### config.mk
export PLATFORM = ihp-sg13g2
export DESIGN_NAME = down_counter_tc_flat
export DESIGN_NICKNAME = d
export VERILOG_FILES = /design/src/rtl/down_counter_tc_if.sv /design/src/rtl/down_counter_tc.sv /design/src/flat_wrapper.sv
export SDC_FILE = /design/constraint.sdc
export NUM_CORES = 1
export LEC_CHECK = 0
export BUFFER_PORTS_ARGS = -buffer_cell sg13g2_buf_4
export CAP_MARGIN = 5
export CORE_AREA = 20 20 83 86
export DETAILED_ROUTE_END_ITERATION = 10
export DIE_AREA = 0 0 103 106
export MAX_ROUTING_LAYER = Metal4
export PLACE_DENSITY = 0.62
export SYNTH_ARGS = -nofsm -noshare
export SYNTH_HDL_FRONTEND = slang
export SYNTH_SLANG_ARGS = --single-unit
### constraint.sdc
create_clock -name ck -period 1.1 [get_ports ck]
set_input_delay 0.11 -clock ck [delete_from_list [all_inputs] [get_ports ck]]
set_output_delay 0.11 -clock ck [all_outputs]
set_load 0.05 [all_outputs]
### src/rtl/down_counter_tc_if.sv
// Control and status bundle for down_counter_tc.
// master drives the controls and observes the counter; slave is the counter itself.
interface down_counter_tc_if #(
    parameter int WIDTH = 4,
    parameter int WRAPW = 8
);
    logic             start;
    logic             en;
    logic             ld;
    logic [WIDTH-1:0] ld_val;
    logic [WIDTH-1:0] cnt;
    logic             cnt_tc;
    logic             tc_pulse;
    logic [WRAPW-1:0] wraps;

    modport master (
        output start, en, ld, ld_val,
        input  cnt, cnt_tc, tc_pulse, wraps
    );

    modport slave (
        input  start, en, ld, ld_val,
        output cnt, cnt_tc, tc_pulse, wraps
    );
endinterface

### src/rtl/down_counter_tc.sv
// Loadable down-counter with a zero detect, a one-cycle reach-zero pulse and a
// saturating count of zero -> all-ones wraps. Priority per edge: rst > ld > decrement > hold.
module down_counter_tc #(
    parameter int WIDTH     = 4,
    parameter int RESET_VAL = 0,
    parameter int WRAPW     = 8
) (
    input logic              ck,
    input logic              rst,
    down_counter_tc_if.slave bus
);
    localparam logic [WIDTH-1:0] RST_CNT = RESET_VAL[WIDTH-1:0];
    localparam logic [WIDTH-1:0] ONE     = WIDTH'(1);

    logic [WIDTH-1:0] cnt_q, cnt_d;
    logic             tc_pulse_q, tc_pulse_d;
    logic [WRAPW-1:0] wraps_q, wraps_d;
    logic             is_zero;
    logic             dec;

    always_comb begin
        is_zero    = (cnt_q == '0);
        dec        = bus.en & (bus.start | ~is_zero);
        cnt_d      = cnt_q;
        tc_pulse_d = 1'b0;
        wraps_d    = wraps_q;
        if (bus.ld) begin
            cnt_d = bus.ld_val;
        end else if (dec) begin
            cnt_d      = cnt_q - ONE;
            tc_pulse_d = (cnt_q == ONE);
            // Decrementing from zero is the wrap; the tally sticks at all-ones.
            if (is_zero && (wraps_q != '1)) begin
                wraps_d = wraps_q + WRAPW'(1);
            end
        end
    end

    always_ff @(posedge ck) begin
        if (rst) begin
            cnt_q      <= RST_CNT;
            tc_pulse_q <= 1'b0;
            wraps_q    <= '0;
        end else begin
            cnt_q      <= cnt_d;
            tc_pulse_q <= tc_pulse_d;
            wraps_q    <= wraps_d;
        end
    end

    assign bus.cnt      = cnt_q;
    assign bus.cnt_tc   = is_zero;
    assign bus.tc_pulse = tc_pulse_q;
    assign bus.wraps    = wraps_q;
endmodule

### src/flat_wrapper.sv
// flat-port wrapper written by rule: the top's interface ports become plain ports
module down_counter_tc_flat 
#(
    parameter int WIDTH     = 4,
    parameter int RESET_VAL = 0,
    parameter int WRAPW     = 8
)
  (ck, rst, bus_start, bus_en, bus_ld, bus_ld_val, bus_cnt, bus_cnt_tc, bus_tc_pulse, bus_wraps);
  down_counter_tc_if #(.WIDTH(WIDTH), .WRAPW(WRAPW)) bus_i ();
  input logic ck;
  input logic rst;
  input wire logic [$bits(bus_i.start)-1:0] bus_start;
  input wire logic [$bits(bus_i.en)-1:0] bus_en;
  input wire logic [$bits(bus_i.ld)-1:0] bus_ld;
  input wire logic [$bits(bus_i.ld_val)-1:0] bus_ld_val;
  output wire logic [$bits(bus_i.cnt)-1:0] bus_cnt;
  output wire logic [$bits(bus_i.cnt_tc)-1:0] bus_cnt_tc;
  output wire logic [$bits(bus_i.tc_pulse)-1:0] bus_tc_pulse;
  output wire logic [$bits(bus_i.wraps)-1:0] bus_wraps;
  assign bus_i.start = bus_start;
  assign bus_i.en = bus_en;
  assign bus_i.ld = bus_ld;
  assign bus_i.ld_val = bus_ld_val;
  assign bus_cnt = bus_i.cnt;
  assign bus_cnt_tc = bus_i.cnt_tc;
  assign bus_tc_pulse = bus_i.tc_pulse;
  assign bus_wraps = bus_i.wraps;
  down_counter_tc #(.WIDTH(WIDTH), .RESET_VAL(RESET_VAL), .WRAPW(WRAPW)) u_core (.ck(ck), .rst(rst), .bus(bus_i));
endmodule
==> results of run 1 <==
==> power by group through the flow <==
stage	clock [W]	sequential [W]	combinational (W)
finish	0.000151	0.000663	0.000121
global placement	0	0.000676	0.000120
global route	0.000179	0.000662	0.000133
detailed placement	0	0.000676	0.000121
floorplan	0	0.000695	0.0000489
CTS	0.000161	0.000662	0.000121
==> registers in the layout, indices dropped and copies added, names as in the netlist <==
register,flops
u_core.bus.cnt,4
u_core.bus.wraps,8
u_core.bus.tc_pulse,1
==> worst paths after layout <==
path | startpoint | endpoint | slack, ns
max reg2reg | u_core.bus.cnt[3] | u_core.bus.wraps[4] | 0.1
min | rst | u_core.bus.cnt[0] | 0.07
min reg2reg | u_core.bus.wraps[7] | u_core.bus.wraps[7] | 0.32
max | u_core.bus.cnt[3] | u_core.bus.wraps[4] | 0.1
==> repair_timing <==
item / 4_1_cts / 5_1_grt
setup buffers: 0 / 1
setup endpoints to repair: 0 / 6
resized for setup: 0 / 1
==> metrics by stage <==
step	cell area, µm²	utilization [%]	total power [W]	hold slack [ns]
2_1_floorplan	1388	-	0.0007437	0.1966
3_3_place_gp	1727	45.77	0.0007952	0.2546
3_5_place_dp	1727	45.77	0.0007969	0.2590
4_1_cts	1760	46.63	0.0009432	0.06593
5_1_grt	1774	47.02	0.0009741	0.05587
6_report	1774	47.02	0.0009343	0.06987
==> worst max-delay path, delay by kind of cell (launching register included) <==
kind / cells / cell delay (ns)
and+or+nand+nor: 3 / 0.39
DFF: 1 / 0.22
muxes: 1 / 0.18
buffers and inverters: 1 / 0.10
==> final cells by class <==
class | instances | area share, %
Sequential cell | 13 | 36.30
Multi-Input combinational cell | 56 | 32.92
Timing Repair Buffer | 28 | 20.86
Tie cell | 13 | 5.317
Inverter | 9 | 2.761
Clock buffer | 3 | 1.534
Clock inverter | 1 | 0.3067
==> Yosys cell counts <==
cell	instances
dfrbpq_1	13
inv_1	9
a21oi_1	8
nor2_1	7
o21ai_1	6
nand2_1	5
nor3_1	5
a221oi_1	3
and2_1	3
mux2_1	3
nor2b_1	3
and3_1	2
nand2b_1	2
nand3_1	2
nand4_1	2
a21o_1	1
and4_1	1
buf_1	1
buf_2	1
nor3_2	1
nor4_1	1
nor4_2	1
tiehi	1
==> per-layer routing <==
| metal | vias up | wire [µm] | share of wire (%) | GRT usage (%) |
|---|---|---|---|---|
| Metal5 | - | 0 | 0 | - |
| Metal3 | 12 | 1060 | 42 | 5.267 |
| Metal1 | 363 | - | - | - |
| Metal2 | 291 | 1387 | 55 | 9.747 |
| Metal4 | 0 | 68 | 2.7 | 0 |
==> kinds of logic after synthesis <==
| group | Yosys count | synth area share [%] |
|---|---|---|
| other cells | 1 | 0.5666 |
| flops | 13 | 49.72 |
| mux | 3 | 4.249 |
| buf+inv | 11 | 5.099 |
| simple gates | 35 | 26.06 |
| compound gates | 18 | 14.31 |
==> impl_metrics.yaml, run 1 <==
placement:
  hpwl_mm: 2.082
  gp_congestion: 0.6005
  placed_cells: 118
  post-place-ws_ns: 0.04564
  numPortBuffers: 22
synthesis:
  synth_top_cell_by_area: "dfrbpq_1"
  ys_ff_latch: 13
  yosysUniqueCellTypes: 23
  yosysSeqAreaShare_pct: 49.72
  synth_area_mm2: 0.001281
  synth_area_leaders: "dfrbpq_1 (50%), a21oi_1 (5.7%), mux2_1 (4.2%)"
  syn_area_per_cell_um2: 15.81
  ys_warn_count: 1
  syn_inst: 81
  synth_top_cell_area_share_pct: 49.72
power_and_ir_drop:
  seq_power_share_pct: 71.0
  p_per_area_mw_per_mm2: 526.5
  switching_share_pct: 18.61
  power.share.clock_pct: 16.1
  internal_power_w: 0.0007602
  ir_drop_uv: 3866
  p_leak_nw: 135.6
  power_frac_comb_pct: 12.9
  switchingPower_w: 0.0001739
global_route:
  track_usage_pct: 5.035
  antenna_found_initial: 0
  grt_pass1_vias: 707
  grt_pass1_wl_mm: 4.204
  gr-total-overflow: 0
  grt_max_degree: 9
floorplan:
  die_area_mm2: 0.01092
  core-area_mm2: 0.003774
  num_rows: 16
  taps: 0
  start_util_pct: 33.94
  die_x_um: 103
  io_pins: 23
  die_h_um: 106
clock_tree:
  clockBufferDepth: 2
  clock_latency_ns: 0.17
  cts_num_sinks: 13
  cts_tree: "done"
  clk_pin_slew_ns: 0.07
  cts-root-buf: "buf_2"
  hold_buffers: 0
  htreeDepth: 1
  cts_made_buffers: 3
detailed_routing:
  wl_mm: 2.516
  wl_per_cell_um: 20.46
  detail_route.vias_per_cell: 5.415
  drc: 0
  dr.pass1.iters: 4
  antenna_left: 0
  via_count: 666
  drtIter0Drc: 24
timing:
  setup_viol: 0
  rsz0062_at_grt: "false"
  worstMarginPinSlew_ns: 0.1673
  hold_viol_final: 0
  fin_setup_tns_ns: 0
  post-route-period-util_pct: 91.17
  slew_headroom_pct: 93.33
  min_period_ns: 1.003
  slew_violations: 0
  drv_fanout: 0
  fin_ws_ns: 0.09708
  fin_skew_ns: 0.003278
  timing.fmax_ghz: 0.9971
critical_path:
  worst_path_max_delay_cell: "dfrbpq_2"
  worstPathRequired_ns: 1.16
  start_kind: "register"
  worst-endpoint-arrival_ns: 1.06
  ff2ff_path_depth: 5
  path_max_fanout: 5
  crit_path_max_incr_delay_ns: 0.22
  worstSetupEndpointType: "register"
  worstPathCellList: "nor4_2 -> nand3_1 -> buf_4 -> nor3_2 -> mux2_1"
  worstSetupPathType: "reg -> reg"
layout:
  area_growth_pct: 38.53
  fin_nets: 133
  multiInputGateArea_um2: 584.2
  layout_common_cells: "buf_4 (23), tiehi (13), inv_1 (10)"
  antenna_cells: 0
  layout_commonest_cell: "buf_4"
  final_cell_count_no_fill: 123
  n_fill_cell: 219
  seq_area_um2: 644.1
  layout-drive-gt1-share_pct: 28.46
flow_run:
  cap_violations: 0
hold_path:
  min_path_cells: 2
  min_path_type: "in -> reg"
outcome:
  outcome: "finished, final reports clean"
No activity file was read; power rests on OpenSTA's default activity.
==> run 2: changes to the inputs <==
- CELL_PAD_IN_SITES_DETAIL_PLACEMENT: not set -> 0
- CELL_PAD_IN_SITES_GLOBAL_PLACEMENT: not set -> 1
- PLACE_DENSITY: 0.62 -> 0.75
==> run 2 against run 1 <==
Against the previous run:
- clock-buffer cell count stayed put
- non-clock buffer count is 1 higher
- register-to-register slack hardly changed
- die area stayed put
- via count is 1.1% lower
- maximum frequency is 1.3% lower
- highest routed layer unchanged
- sequential share of layout area is 0.15 points lower
- combinational power hardly changed
- largest power group unchanged
- hold slack worse by 0.017 ns
- total power is 1.3% higher
==> impl_metrics.yaml, run 2 (synthesized netlist as in run 1, its figures left out) <==
detailed_routing:
  drtIter0Drc: 26
  drc: 0
  detail_route.vias_per_cell: 5.315
  wl_per_cell_um: 21.65
  wl_mm: 2.685
  antenna_left: 0
  via_count: 659
  dr.pass1.iters: 4
critical_path:
  cp.depth: 5
  start_kind: "register"
  worstPathCellList: "nor4_2 -> nand3_1 -> buf_4 -> nor3_2 -> mux2_1"
  path_buf_inv: 1
  worstSetupPathType: "reg -> reg"
  worstPathRequired_ns: 1.18
  ff2ff_path_depth: 5
  path_max_fanout: 5
  endpoint: "u_core.bus.wraps[4]"
  worst-endpoint-arrival_ns: 1.09
  cp-startpoint: "u_core.bus.cnt[3]"
  rr_endpoint: "u_core.bus.wraps[4]"
  crit_path_max_incr_delay_ns: 0.23
  worstSetupEndpointType: "register"
  critPathTopFamily: "simple AND/OR/NAND/NOR gates"
  rrSetupSlack_ns: 0.08
  worst_path_max_delay_cell: "dfrbpq_2"
  reg2reg_from: "u_core.bus.cnt[3]"
power_and_ir_drop:
  seq_power_share_pct: 70.0
  switching_share_pct: 19.77
  power_frac_comb_pct: 12.9
  ir_drop_uv: 10440
  internal_power_w: 0.0007595
  switchingPower_w: 0.0001871
  power.share.clock_pct: 17.1
  p_leak_nw: 130.6
  p_per_area_mw_per_mm2: 531.4
floorplan:
  num_rows: 16
  die_x_um: 103
  die_h_um: 106
  die_area_mm2: 0.01092
  taps: 0
  start_util_pct: 33.94
  core-area_mm2: 0.003774
  io_pins: 23
layout:
  area_growth_pct: 39.09
  final_core_util_pct: 47.21
  layout-drive-gt1-share_pct: 28.23
  final_cell_count_no_fill: 124
  largest_reg_flops: 8
  fin_nets: 134
  antenna_cells: 0
  stdcell_area_mm2: 0.001782
  layout_common_cells: "buf_4 (23), tiehi (13), inv_1 (10)"
  layout_commonest_cell: "buf_4"
clock_tree:
  cts-root-buf: "buf_2"
  cts_tree: "done"
  cts_made_buffers: 3
  clk_pin_slew_ns: 0.08
  clockBufferDepth: 2
  clock_latency_ns: 0.18
  cts_num_sinks: 13
  htreeDepth: 1
timing:
  min_period_ns: 1.016
  fin_skew_ns: 0.004533
  hold_viol_final: 0
  fin_setup_tns_ns: 0
  fin_ws_ns: 0.08378
  post-route-period-util_pct: 92.38
  setup_viol: 0
  drv_fanout: 0
  rsz0062_at_grt: "false"
  timing.fmax_ghz: 0.9840
  slew_headroom_pct: 93.34
  slew_violations: 0
  worstMarginPinSlew_ns: 0.1671
global_route:
  grt_max_degree: 9
  track_usage_pct: 5.265
  grt_pass1_wl_mm: 4.406
  antenna_found_initial: 0
  gr-total-overflow: 0
  grt_pass1_vias: 727
placement:
  place_area_mm2: 0.001727
  placed_cells: 118
  post-place-ws_ns: 0.04810
  hpwl_mm: 2.220
  gp_congestion: 0.5982
  numPortBuffers: 22
flow_run:
  cap_violations: 0
outcome:
  outcome: "finished, final reports clean"
hold_path:
  min_path_type: "in -> reg"
==> run 2: changes by cell type in the layout (fill, tap and decap cells not counted) <==
cell and delta:
buf_1 +1
==> run 2: metal layers <==
layer   vias to the layer above  share of wire [%]  routed length (µm)  global-route usage, %
Metal3                        6                 42                1133                  5.497
Metal4                        0               0.89                  24                      0
Metal5                        -                  0                   0                      -
Metal2                      285                 57                1527                  10.21
Metal1                      368                  -                   -                      -
==> run 2: per-stage QoR <==
step | total power [W] | hold WS [ns]
after floorplan | 0.0007437 | 0.1966
after global placement | 0.0007954 | 0.2522
after detailed placement | 0.0007979 | 0.2533
after CTS | 0.0009500 | 0.05126
after global routing | 0.0009798 | 0.04111
final | 0.0009467 | 0.05336
==> run 2: what timing repair did <==
| action | in CTS | in global routing |
|---|---|---|
| setup buffers | 0 | 2 |
| hold buffers | 0 | 0 |
| gates resized for setup | 0 | 1 |
| endpoints found under the setup margin | 0 | 6 |
==> run 2: worst min-delay path by stage <==
| stage | startpoint | endpoint | slack, ns | cells past startpoint |
|---|---|---|---|---|
| final | rst | u_core.bus.wraps[7] | 0.05 | 2 |
| after detailed placement | rst | u_core.bus.wraps[7] | 0.25 | 2 |
| after CTS | rst | u_core.bus.wraps[7] | 0.05 | 2 |
| after floorplan | bus_ld | u_core.bus.cnt[0] | 0.20 | 1 |
| after global placement | rst | u_core.bus.cnt[0] | 0.25 | 2 |
| after global routing | rst | u_core.bus.cnt[0] | 0.04 | 2 |
==> run 2: power by group through the flow <==
stage	Sequential [W]	Clock (W)	Combinational (W)
global placement	0.000676	0	0.000120
CTS	0.000662	0.000167	0.000121
detailed placement	0.000677	0	0.000121
global route	0.000662	0.000184	0.000133
floorplan	0.000695	0	0.0000489
finish	0.000663	0.000162	0.000122
==> run 2: cell type report <==
class                   instances  area [µm²]
multi-input cells              56       584.2
tie cells                      13       94.35
repair buffers                 29       377.4
clock buffers                   3       27.22
fillers                       244        1992
inverters                       9       48.99
clock inverters                 1       5.443
flip-flops and latches         13       644.1
==> run 2: worst reg2reg max path, delay by kind of cell (launching register included) <==
kind | cells | stage delay [ns]
mux | 1 | 0.18
buf+inv | 1 | 0.11
flops | 1 | 0.23
simple gates | 3 | 0.40
==> run 3: changes to the inputs <==
- CELL_PAD_IN_SITES_DETAIL_PLACEMENT: 0 -> 2
- CELL_PAD_IN_SITES_GLOBAL_PLACEMENT: 1 -> 2
- CORE_AREA: 20 20 83 86 -> not set
- CORE_MARGIN: not set -> 20
- CORE_UTILIZATION: not set -> 32
- DIE_AREA: 0 0 103 106 -> not set
- GPL_TIMING_DRIVEN: not set -> 0
- PLACE_DENSITY: 0.75 -> 0.86
==> run 3 against run 2 <==
Against the previous run:
- global-route usage rose by 0.89 points
- via count rose by 6.1%
- die area fell by 2.3%
- register-to-register slack got worse by 0.02 ns
- wire length rose by 31%
==> impl_metrics.yaml, run 3 (synthesized netlist as in run 1, its figures left out) <==
timing:
  timing.fmax_ghz: 0.9672
  hold_viol_final: 0
  post-route-period-util_pct: 93.99
  fin_setup_tns_ns: 0
  fin_skew_ns: 0.008222
  holdWs_ns: 0.1053
  slew_violations: 0
  slew_headroom_pct: 91.96
  setup_viol: 0
  worstMarginPinSlew_ns: 0.2015
  drv_fanout: 0
  min_period_ns: 1.034
critical_path:
  worst-endpoint-arrival_ns: 1.08
  worstPathRequired_ns: 1.14
  start_kind: "register"
  worstSetupEndpointType: "register"
  ff2ff_path_depth: 5
  path_max_fanout: 6
  rr_endpoint: "u_core.bus.wraps[2]"
  reg2reg_from: "u_core.bus.cnt[0]"
  worstSetupPathType: "reg -> reg"
  rrSetupSlack_ns: 0.07
global_route:
  track_usage_pct: 6.153
  gr-total-overflow: 0
  grt_pass1_vias: 752
  antenna_found_initial: 0
  grt_max_degree: 9
  grt_pass1_wl_mm: 5.061
detailed_routing:
  detail_route.vias_per_cell: 5.295
  drc: 0
  drtIter0Drc: 42
  wl_mm: 3.523
  dr.pass1.iters: 4
  via_count: 699
  antenna_left: 0
  wl_per_cell_um: 26.69
clock_tree:
  cts-root-buf: "buf_2"
  hold_buffers: 0
  cts_tree: "done"
  clockBufferDepth: 2
  clk_pin_slew_ns: 0.09
  htreeDepth: 1
  cts_made_buffers: 3
  cts_num_sinks: 13
  clock_latency_ns: 0.18
layout:
  layout_commonest_cell: "buf_4"
  layout-drive-gt1-share_pct: 27.27
  antenna_cells: 0
  area_growth_pct: 44.76
  largest_reg_flops: 8
  layout_common_cells: "buf_4 (25), tiehi (13), buf_1 (12)"
  fin_nets: 142
floorplan:
  die_h_um: 103.3
  die_area_mm2: 0.01066
  core-area_mm2: 0.003803
  die_x_um: 103.3
  num_rows: 16
  taps: 0
  io_pins: 23
  start_util_pct: 33.68
outcome:
  outcome: "finished, final reports clean"
hold_path:
  holdCritStartpoint: "bus_ld_val[0]"
  min_path_cells: 3
  hold_end: "u_core.bus.cnt[0]"
  min_path_type: "in -> reg"
power_and_ir_drop:
  p_per_area_mw_per_mm2: 520.8
  p_leak_nw: 127.1
  ir_drop_uv: 3953
placement:
  numPortBuffers: 22
  gp_congestion: 0.5969
  hpwl_mm: 2.416
flow_run:
  cap_violations: 0
==> run 3: cell count changes in the layout (fill, tap and decap cells not counted) <==
| cell | delta |
|---|---|
| buf_1 | +6 |
| buf_4 | +2 |
| and3_1 | +1 |
| and3_2 | -1 |
==> run 3: worst max-delay path by stage <==
stage / startpoint / end / cells past startpoint
after global routing: u_core.bus.cnt[1] / u_core.bus.wraps[1] / 5
after CTS: u_core.bus.cnt[3] / u_core.bus.wraps[1] / 5
after floorplan: u_core.bus.cnt[3] / u_core.bus.wraps[4] / 4
after detailed placement: u_core.bus.cnt[3] / u_core.bus.wraps[4] / 4
after global placement: u_core.bus.cnt[3] / u_core.bus.wraps[5] / 4
final: u_core.bus.cnt[0] / u_core.bus.wraps[2] / 5
==> run 3: repair_timing <==
action / 4_1_cts / 5_1_grt
setup endpoints to repair: 5 / 7
setup buffers: 2 / 10
pin swaps: 2 / 3
resized for setup: 0 / 1
==> run 3: power breakdown <==
| group | switching, W | internal (W) |
|---|---|---|
| logic | 0.0000822 | 0.0000600 |
| registers | 0.0000100 | 0.000649 |
| clock network | 0.000107 | 0.0000580 |
| total | 0.000199 | 0.000767 |
==> run 3: worst max-delay path, stage by stage, from the launching register on <==
cell and delay [ns]:
dfrbpq_2 0.22, nor4_2 0.18, and3_1 0.17, buf_4 0.12, nand2_1 0.06, a221oi_1 0.14
==> run 3: area by class of cell <==
| class | instances | area [µm²] |
|---|---|---|
| clock buffer | 3 | 27.22 |
| clock inverter | 1 | 5.443 |
| tie | 13 | 94.35 |
| inverter | 9 | 48.99 |
| fill | 257 | 1949 |
| multi-input combinational | 56 | 584.2 |
| sequential | 13 | 644.1 |
| buffer | 2 | 21.77 |
| timing repair buffer | 35 | 428.2 |
==> run 3: routing by layer <==
metal / vias to the layer above / wire length [µm] / global-route usage [%]
Metal5: - / 0 / -
Metal4: 0 / 29 / 0
Metal3: 6 / 1317 / 6.006
Metal2: 312 / 2175 / 12.51
Metal1: 381 / - / -
==> run 3: stage by stage <==
step	cell area [µm²]	setup slack, ns	util [%]	std cells	power [W]
floorplan	1388	-0.3357	-	93	0.0007437
global placement	1707	-0.009624	44.90	115	0.0007941
detailed placement	1715	-0.02240	45.09	116	0.0007991
CTS	1776	0.01511	46.71	122	0.0009578
global route	1854	-0.0004035	48.76	132	0.001005
finish	1854	0.06612	48.76	132	0.0009658
